### config.mk
export PLATFORM = asap7
export DESIGN_NAME = bus_arbiter
export DESIGN_NICKNAME = d
export VERILOG_FILES = /design/src/rtl/bus_arbiter.sv
export SDC_FILE = /design/constraint.sdc
export NUM_CORES = 1
export LEC_CHECK = 0
export ABC_AREA = 1
export BUFFER_PORTS_ARGS = -buffer_cell BUFx2_ASAP7_75t_R
export CORE_UTILIZATION = 30
export CORNER = TC
export CTS_CLUSTER_DIAMETER = 25
export DETAILED_ROUTE_END_ITERATION = 10
export GPL_TIMING_DRIVEN = 0
export PLACE_DENSITY_LB_ADDON = 0.2
export SYNTH_ARGS = -nofsm -noshare
export SYNTH_HDL_FRONTEND = slang
export SYNTH_SLANG_ARGS = --single-unit
### constraint.sdc
# times in ps, capacitances in fF
create_clock -name clk -period 281 [get_ports clk]
set_input_delay 42.15 -clock clk [delete_from_list [all_inputs] [get_ports clk]]
set_output_delay 42.15 -clock clk [all_outputs]
set_load 2 [all_outputs]
### src/rtl/bus_arbiter.sv
// Round-robin arbiter producing one-hot-or-zero enables for the shared data-bus tri-state drivers.
// Optional macro BUS_ARB_TURNAROUND_EN inserts one all-zero enable cycle (TURN) after every release.
module bus_arbiter #(
    parameter int N_REQ    = 4,
    parameter int MAX_HOLD = 4,
    parameter int OWN_W    = 2
) (
    input  logic             clk,
    input  logic             rst,
    input  logic [N_REQ-1:0] req,
    output logic [N_REQ-1:0] en,
    output logic [OWN_W-1:0] owner,
    output logic             busy,
    output logic             handover
);

    localparam int HW = $clog2(MAX_HOLD + 1);
    localparam logic [HW-1:0]    HOLD_MAX = HW'(MAX_HOLD);
    localparam logic [OWN_W-1:0] PTR_RST  = OWN_W'(N_REQ - 1);
    localparam logic [N_REQ-1:0] ONE      = {{(N_REQ-1){1'b0}}, 1'b1};

    typedef enum logic [1:0] {IDLE, OWN, TURN} state_t;

    state_t           state;
    logic [HW-1:0]    hold_cnt;
    logic [OWN_W-1:0] rr_ptr;

    logic [N_REQ-1:0] owner_mask;
    logic [N_REQ-1:0] arb_req;
    logic [N_REQ-1:0] rot;
    logic [N_REQ-1:0] win_onehot;
    logic [OWN_W-1:0] win_idx;
    logic             win_found;
    logic             hold_full;
    logic             rel_own;

    assign owner_mask = ONE << owner;
    assign hold_full  = (hold_cnt == HOLD_MAX);
    assign rel_own    = !req[owner] || (hold_full && (|(req & ~owner_mask)));
    // While owning, the current owner is excluded so a release hands to someone else.
    assign arb_req    = (state == OWN) ? (req & ~owner_mask) : req;

    // Rotate so bit 0 of rot is requester rr_ptr+1, then take the first set bit.
    always_comb begin
        rot       = N_REQ'(({arb_req, arb_req} >> 1) >> rr_ptr);
        win_found = 1'b0;
        win_idx   = '0;
        for (int i = 0; i < N_REQ; i++) begin
            if (!win_found && rot[i]) begin
                win_found = 1'b1;
                win_idx   = OWN_W'((int'(rr_ptr) + 1 + i) % N_REQ);
            end
        end
        win_onehot = ONE << win_idx;
    end

    always_ff @(posedge clk) begin
        if (rst) begin
            state    <= IDLE;
            en       <= '0;
            owner    <= '0;
            busy     <= 1'b0;
            handover <= 1'b0;
            hold_cnt <= '0;
            rr_ptr   <= PTR_RST;
        end else begin
            handover <= 1'b0;
            case (state)
                IDLE, TURN: begin
                    if (win_found) begin
                        state    <= OWN;
                        en       <= win_onehot;
                        owner    <= win_idx;
                        rr_ptr   <= win_idx;
                        hold_cnt <= HW'(1);
                        busy     <= 1'b1;
                        handover <= 1'b1;
                    end else begin
                        state <= IDLE;
                        en    <= '0;
                        busy  <= 1'b0;
                    end
                end
                OWN: begin
                    if (!rel_own) begin
                        if (!hold_full) hold_cnt <= hold_cnt + 1'b1;
                    end else begin
`ifdef BUS_ARB_TURNAROUND_EN
                        state <= TURN;
                        en    <= '0;
                        busy  <= 1'b0;
`else
                        if (win_found) begin
                            state    <= OWN;
                            en       <= win_onehot;
                            owner    <= win_idx;
                            rr_ptr   <= win_idx;
                            hold_cnt <= HW'(1);
                            busy     <= 1'b1;
                            handover <= 1'b1;
                        end else begin
                            state <= IDLE;
                            en    <= '0;
                            busy  <= 1'b0;
                        end
`endif
                    end
                end
                default: begin
                    state <= IDLE;
                    en    <= '0;
                    busy  <= 1'b0;
                end
            endcase
        end
    end

endmodule
==> impl_metrics.toml, run 1 <==
[global_routing]
grt_overflow = 0
grt_use_total = 0.0449
grt_pass1_vias = 1290
grt_pass1_wl_um = 530
grt_max_degree = 11

[synth]
avgSynthCellArea_um2 = 0.112
ys_ff_latch = 13
syn_inst = 158
synth_ff_type = "DFFHQNx1"
synth_nets = 164
yosysUniqueCellTypes = 24
syn_area_um2 = 17.6
yosysWarnings = 1
seq_area_frac_synth = 0.215
async_reset_ff_frac = 0

[drt]
wl_um = 316
post_drt_via_cell_ratio = 5.36
vias = 1308
drc_errors = 0
antenna_left = 0
drt_pass1_iterations = 3
drt-wirelength-per-cell_um = 1.30
drt_iter0_drc = 20

[timing]
finalCritPeriodShare = 1.10
hold_viol_final = 0
fmax_mhz = 3220
setup_viol = 13
finClkSkew_ps = 3.22
setup_ws_ps = -29.1
fin_tns_setup_ps = -228
final.min_clock_period_ps = 310
tightest_slew_ps = 53.7
drv_slew = 0
rsz0062_at_grt = "yes"
slew_headroom = 0.832

[pwr]
power_w = 0.000551
powerDensity_nw_per_um2 = 24800
ir_worst_vdd_uv = 4330
leakage_nw = 18.3

[floorplan]
ios = 14
die_w_um = 9.67
dieArea_um2 = 93.5
initial_utilization = 0.306
row_count = 28
die_h_um = 9.67
core_area_um2 = 57.6

[final_layout]
final_util = 0.386
drive_gt1_frac = 0.340
areaGrowthSynthToFinish_pct = 25.9
fin_nets = 195
layout.cells.non_filler = 244
diodes = 0

[critical_path]
arrival_ps = 348
cp_max_fo = 8
start_kind = "flop"
path_class = "flop to flop"
required_ps = 319
endpoint_kind = "flop"

[run_status]
status = "finished with violations"
violations = "setup timing"

[cts]
h-tree-depth = 1
cts_made_buffers = 3
clk_pin_slew_worst_paths_ps = 26
clock_sinks = 13
cts_tree = "built"
clk_path_buf_depth = 2
clk_latency_ps = 42
cts_root_buf = "BUFx2"

[placed_design]
dp_hpwl_um = 258
port_buffers = 12
place_congestion = 0.532
placed_cells = 226
pre_cts_slack_ps = -30.8

[run]
max_cap_violations = 0

[min_path]
worstHoldPathType = "input port to flop"
-- logic make-up (layout without fill, tap and decap cells) --
kind of cell | Yosys count | count (layout) | synth area share
compound gates | 50 | 50 | 0.323
xor+xnor | 1 | 1 | 0.00909
buf+inv | 37 | 67 | 0.131
flops | 13 | 13 | 0.215
simple gates | 57 | 57 | 0.321
-- state kept, by name (all words and copies together), names as in the netlist --
register and count:
owner 2, busy 1, handover 1, hold_cnt 3, rr_ptr 2, en 4
-- Yosys cell counts (3+ instances only) --
master,n,share of area
INVx2,4,0.013
DFFHQNx1,13,0.21
AOI21x1,20,0.13
OA21x2,5,0.029
NAND2x1,20,0.099
INVx1,24,0.060
AND3x1,4,0.020
OAI21x1,23,0.15
NAND3x1,3,0.027
NOR2x1,11,0.055
NOR3x1,3,0.027
OR3x1,6,0.030
AND2x2,5,0.025
-- report_power, final --
group | total (W) | internal, W | switching [W]
logic | 0.000423 | 0.000174 | 0.000249
registers | 0.0000949 | 0.0000867 | 0.00000819
clock network | 0.0000330 | 0.0000145 | 0.0000185
total | 0.000551 | 0.000275 | 0.000276
-- critical path, stage by stage (launching register included) --
cell      delay (ps)
DFFHQNx1          56
BUFx12            32
OAI21x1           28
INVx2             15
OAI21x1           15
AOI21x1           17
NOR2x2            22
BUFx6f            22
OAI21x1           10
OAI21x1           32
NOR2x2            24
OR3x1             30
-- routing by layer --
layer	wire length (um)	global-route usage
M5	13	0.0137
M2	127	0.0898
M7	0	0
M4	12	0.0132
M6	0	0
M3	164	0.0986
-- stage by stage --
stage	cell area, um2	hold WS [ps]
6_report	22.2	23.8
5_1_grt	22.2	24.7
4_1_cts	21.0	24.1
3_5_place_dp	20.3	68.9
3_3_place_gp	20.3	67.7
2_1_floorplan	17.8	65.7
-- final cells by class --
cell class                 instances  area (um2)
buffer                             5       0.627
fill                             302        35.4
timing repair buffer              27        2.42
tap                               56        1.63
multi-input combinational        108        11.9
sequential                        13        3.79
inverter                          31        1.56
clock buffer                       4       0.292
-- timing repair --
action | 4_1_cts | 5_1_grt
setup buffers | 5 | 10
hold buffers | 0 | 0
resized for setup | 2 | 4
pin swaps | 13 | 13
endpoints found under the setup margin | 11 | 13
endpoints found under the hold margin | 0 | 0
-- placed cells by master, fill, tap and decap left out, types with 6 or more instances in the layout --
master | Yosys | final
BUFx2 | 2 | 17
NOR2x1 | 11 | 10
BUFx3 | 1 | 13
INVx1 | 24 | 23
DFFHQNx1 | 13 | 13
OAI21x1 | 23 | 23
OR3x1 | 6 | 6
NAND2x1 | 20 | 17
AOI21x1 | 20 | 20
-- path summary, 6_finish.rpt --
kind                               from                       end  slack (ps)  cells after the start
setup / recovery  owner[0]$_SDFFE_PP0P_    rr_ptr[0]$_SDFFE_PP1P_         -29                     11
hold / removal                      rst  hold_cnt[2]$_SDFFE_PP0P_          24                      2
setup reg to reg  owner[0]$_SDFFE_PP0P_    rr_ptr[0]$_SDFFE_PP1P_         -29                     11
hold reg to reg      en[2]$_SDFFE_PP0P_        en[2]$_SDFFE_PP0P_          69                      3
Power figures use the tool's default switching activity.
==> inputs of run 2 (changes only) <==
Settings changed: PLACE_DENSITY from default to 0.52, PLACE_DENSITY_LB_ADDON 0.2 to default.
==> impl_metrics.toml, run 2 (synthesis gave the netlist of run 1 again) <==
[timing]
drv_slew = 0
fmax_mhz = 3240
finalCritPeriodShare = 1.10
setup_ws_ps = -27.6
slew_headroom = 0.830
hold_viol_final = 0
final.min_clock_period_ps = 309
setup_viol = 11
tightest_slew_ps = 54.3
rsz0062_at_grt = "yes"
finClkSkew_ps = 2.45
holdWs_ps = 23.7
fin_tns_setup_ps = -247

[cts]
ctsHoldBuffers = 0
cts_made_buffers = 3
clock_sinks = 13
h-tree-depth = 1
clk_latency_ps = 42
clk_pin_slew_worst_paths_ps = 25
clk_path_buf_depth = 2
cts_root_buf = "BUFx2"
cts_tree = "built"

[critical_path]
rr_startpoint = "owner[0]$_SDFFE_PP0P_"
endpoint_kind = "flop"
start_kind = "flop"
cp_max_fo = 9
required_ps = 310
arrival_ps = 338
path_class = "flop to flop"
reg2reg_depth = 12
reg2reg_setup_slack_ps = -28
rr_endpoint = "en[2]$_SDFFE_PP0P_"

[drt]
drt-wirelength-per-cell_um = 1.30
drt_pass1_iterations = 4
dr_wl_m4_um = 11
drt_iter0_drc = 19
wl_m2_um = 129
post_drt_via_cell_ratio = 5.36
wl_um = 312
vias = 1287
antenna_left = 0
wl_m3_um = 160
drc_errors = 0

[floorplan]
dieArea_um2 = 93.5
ios = 14
die_h_um = 9.67
initial_utilization = 0.306
die_w_um = 9.67
row_count = 28
core_area_um2 = 57.6

[min_path]
min_from = "rst"
worstHoldPathType = "input port to flop"
holdPathStages = 2
min_to = "hold_cnt[2]$_SDFFE_PP0P_"

[pwr]
p_int_w = 0.000260
powerDensity_nw_per_um2 = 24700
switching_share = 0.511
leakage_nw = 17.2
ir_worst_vdd_uv = 4660
power_frac_comb = 0.759
power_w = 0.000531
pwr-share-clk = 0.062
p_seq_frac = 0.179
power_switching_w = 0.000271

[final_layout]
fin_nets = 191
most-common-layout-cells = "OAI21x1, INVx1, AOI21x1, NAND2x1, BUFx2"
layout.cells.most_common = "OAI21x1"
largest-register = "en"
largest_reg_flops = 4
num-fill-cells = 315
layout.cells.non_filler = 240
areaGrowthSynthToFinish_pct = 22.1
reg_top3 = "en x4, hold_cnt x3"
drive_gt1_frac = 0.326
diodes = 0

[global_routing]
grt_use_m4 = 0.0127
use_m3 = 0.0962
grt_pass1_vias = 1271
grt_max_degree = 11
top_usage_layer = "M3"
grt_use_total = 0.0452
grt_pass1_wl_um = 534
use_m2 = 0.0959
grt_overflow = 0

[placed_design]
place_congestion = 0.545
pre_cts_slack_ps = -32.0
dp_hpwl_um = 260
port_buffers = 12
placed_cells = 226

[run_status]
violations = "setup timing"
status = "finished with violations"

[run]
max_cap_violations = 0
-- run 2: changes by cell type in the layout (fill, tap and decap cells not counted) --
cell     before  now
BUFx3        13   12
NAND2x1      17   18
INVx2         4    6
AND3x4        1    0
BUFx6f        5    2
INVx1        23   21
NAND2x2       5    4
AND3x1        3    4
-- run 2: worst max-delay path by stage --
stage,to,depth (start not counted),startpoint
floorplan,rr_ptr[0]$_SDFFE_PP1P_,11,owner[0]$_SDFFE_PP0P_
global placement,rr_ptr[0]$_SDFFE_PP1P_,11,owner[0]$_SDFFE_PP0P_
detailed placement,rr_ptr[0]$_SDFFE_PP1P_,11,owner[0]$_SDFFE_PP0P_
CTS,en[1]$_SDFFE_PP0P_,12,owner[0]$_SDFFE_PP0P_
global route,en[1]$_SDFFE_PP0P_,12,owner[0]$_SDFFE_PP0P_
finish,en[2]$_SDFFE_PP0P_,12,owner[0]$_SDFFE_PP0P_
-- run 2: metal layers --
metal | vias to the layer above | share of wire
M1 | 556 | -
M2 | 687 | 0.41
M3 | 31 | 0.51
M4 | 13 | 0.035
M5 | 0 | 0.035
M6 | 0 | 0
M7 | - | 0
-- run 2: timing repair --
item / CTS / global route
setup buffers: 4 / 6
gates resized for setup: 4 / 0
pin swaps: 9 / 8
endpoints found under the hold margin: 0 / 0
endpoints found under the setup margin: 11 / 13
-- run 2: power groups by stage --
stage / sequential (W) / combinational, W / clock [W]
final: 0.0000951 / 0.000403 / 0.0000330
after CTS: 0.0000953 / 0.000384 / 0.0000327
after detailed placement: 0.0000979 / 0.000370 / 0
after global routing: 0.0000958 / 0.000423 / 0.0000353
after global placement: 0.0000976 / 0.000367 / 0
after floorplan: 0.0000968 / 0.000328 / 0
-- run 2: worst max-delay path, cell delays in order (launching register included) --
cell	delay, ps
DFFHQNx1	57
BUFx12	30
OAI21x1	22
INVx2	16
OAI21x1	12
AOI21x1	23
NOR2x2	26
BUFx3	25
NOR3x1	12
NOR2x1	16
AOI21x1	27
NAND2x1	15
AOI21x1	14
-- run 2: stage by stage --
stage	area, um2	util
after global routing	21.5	0.374
final	21.5	0.374
after floorplan	17.8	-
after global placement	20.3	0.353
after CTS	21.0	0.365
after detailed placement	20.3	0.353
-- run 2: final cells by class --
class | instances | area [um2] | area share
inverters | 31 | 1.59 | 0.0738
plain buffers | 6 | 0.773 | 0.0359
clock buffers | 4 | 0.292 | 0.0135
multi-input cells | 108 | 11.7 | 0.544
flip-flops and latches | 13 | 3.79 | 0.176
well taps | 56 | 1.63 | 0.0758
repair buffers | 22 | 1.75 | 0.0812
==> inputs of run 3 (changes only) <==
Settings changed: CELL_PAD_IN_SITES_DETAIL_PLACEMENT from default to 1, CELL_PAD_IN_SITES_GLOBAL_PLACEMENT from default to 2, CORE_UTILIZATION 30 to 37, PLACE_DENSITY 0.52 to 0.83.
Clock period 281 ps to 330 ps, I/O delays scaled along.
==> impl_metrics.toml, run 3 (synthesis gave the netlist of run 1 again) <==
[run_status]
status = "finished clean"

[critical_path]
start_kind = "flop"
arrival_ps = 343
required_ps = 359
cp_max_fo = 10
endpoint_kind = "flop"
path_class = "flop to flop"

[placed_design]
place_congestion = 0.495
port_buffers = 12
dp_hpwl_um = 277

[global_routing]
grt_use_total = 0.0545
grt_pass1_vias = 1228
grt_overflow = 0
grt_pass1_wl_um = 550
grt_max_degree = 11

[drt]
drt-wirelength-per-cell_um = 1.45
drt_pass1_iterations = 2
drt_iter0_drc = 23
antenna_left = 0
vias = 1294
drc_errors = 0
post_drt_via_cell_ratio = 5.68
wl_um = 331

[final_layout]
largest-register = "en"
fin_nets = 185
diodes = 0
multi_input_area_um2 = 11.6
most-common-layout-cells = "INVx1, OAI21x1, AOI21x1, NAND2x1, BUFx2"
layout.cells.most_common = "INVx1"
final_util = 0.447
drive_gt1_frac = 0.281
areaGrowthSynthToFinish_pct = 17.4
largest_reg_flops = 4
num-fill-cells = 349
regArea_um2 = 3.79
reg_top3 = "en x4, hold_cnt x3"

[timing]
finClkSkew_ps = 2.78
slew_headroom = 0.800
rsz0062_at_grt = "no"
fmax_mhz = 3190
fin_tns_setup_ps = 0
setup_viol = 0
tightest_slew_ps = 63.8
drv_slew = 0
final.min_clock_period_ps = 314
finalCritPeriodShare = 0.950
hold_viol_final = 0

[cts]
clk_latency_ps = 42
clock_sinks = 13
cts_tree = "built"
h-tree-depth = 1
cts_made_buffers = 3
cts_root_buf = "BUFx2"
clk_path_buf_depth = 2
ctsHoldBuffers = 0
clk_pin_slew_worst_paths_ps = 24

[floorplan]
initial_utilization = 0.381
die_w_um = 8.91
dieArea_um2 = 79.3
die_h_um = 8.91
core_area_um2 = 46.3
ios = 14
row_count = 25

[pwr]
leakage_nw = 16.1
powerDensity_nw_per_um2 = 20800
ir_worst_vdd_uv = 4000

[min_path]
worstHoldPathType = "input port to flop"

[run]
max_cap_violations = 0
## run 3: repair_timing
action / 4_1_cts / 5_1_grt
gates resized for setup: 0 / 3
setup endpoints to repair: 0 / 2
setup buffers: 0 / 4
## run 3: routing by layer
metal | routed length, um | track usage | up-vias | part of all wire
M6 | 0 | 0 | 0 | 0
M3 | 167 | 0.109 | 27 | 0.50
M1 | - | - | 544 | -
M5 | 12 | 0.0170 | 0 | 0.036
M2 | 139 | 0.125 | 709 | 0.42
M7 | 0 | 0 | - | 0
M4 | 12 | 0.0121 | 14 | 0.036
## run 3: stage by stage
step           instances  setup WS, ps  power (W)  hold slack (ps)  instance area (um2)
2_1_floorplan        158          34.8   0.000357             65.7                 17.6
3_3_place_gp         220          13.7   0.000390             67.9                 20.0
3_5_place_dp         220          10.4   0.000394             69.0                 20.0
4_1_cts              224          8.76   0.000421             30.7                 20.3
5_1_grt              228          1.22   0.000452             30.0                 20.7
6_report             228          16.5   0.000432             31.6                 20.7
## run 3: path summary, 6_finish.rpt
kind / start / slack (ps) / to / cells after the start
setup / recovery: owner[0]$_SDFFE_PP0P_ / 16 / en[1]$_SDFFE_PP0P_ / 12
hold / removal: rst / 32 / hold_cnt[2]$_SDFFE_PP0P_ / 2
setup reg to reg: owner[0]$_SDFFE_PP0P_ / 16 / en[1]$_SDFFE_PP0P_ / 12
hold reg to reg: hold_cnt[0]$_SDFFE_PP0P_ / 68 / hold_cnt[0]$_SDFFE_PP0P_ / 2
## run 3: final cells by class
type / instances / share of cell area
multi-input combinational: 108 / 0.563
inverter: 31 / 0.0739
buffer: 6 / 0.0366
sequential: 13 / 0.183
timing repair buffer: 16 / 0.0592
clock buffer: 4 / 0.0141
tap: 50 / 0.0704
## run 3: where the power goes
group	internal (W)	total, W	switching, W
logic	0.000119	0.000323	0.000204
registers	0.0000739	0.0000810	0.00000709
clock network	0.0000123	0.0000276	0.0000153
## run 3: critical path, stage by stage, from the launching register on
cell      delay, ps
DFFHQNx1         56
BUFx12           33
NAND2x2          17
NAND2x2          14
AOI21x1          21
OAI21x1          23
NAND2x2          27
NOR2x1           15
NAND2x1          18
OAI21x1          26
NOR2x2           20
NAND2x1          12
AOI21x1          14
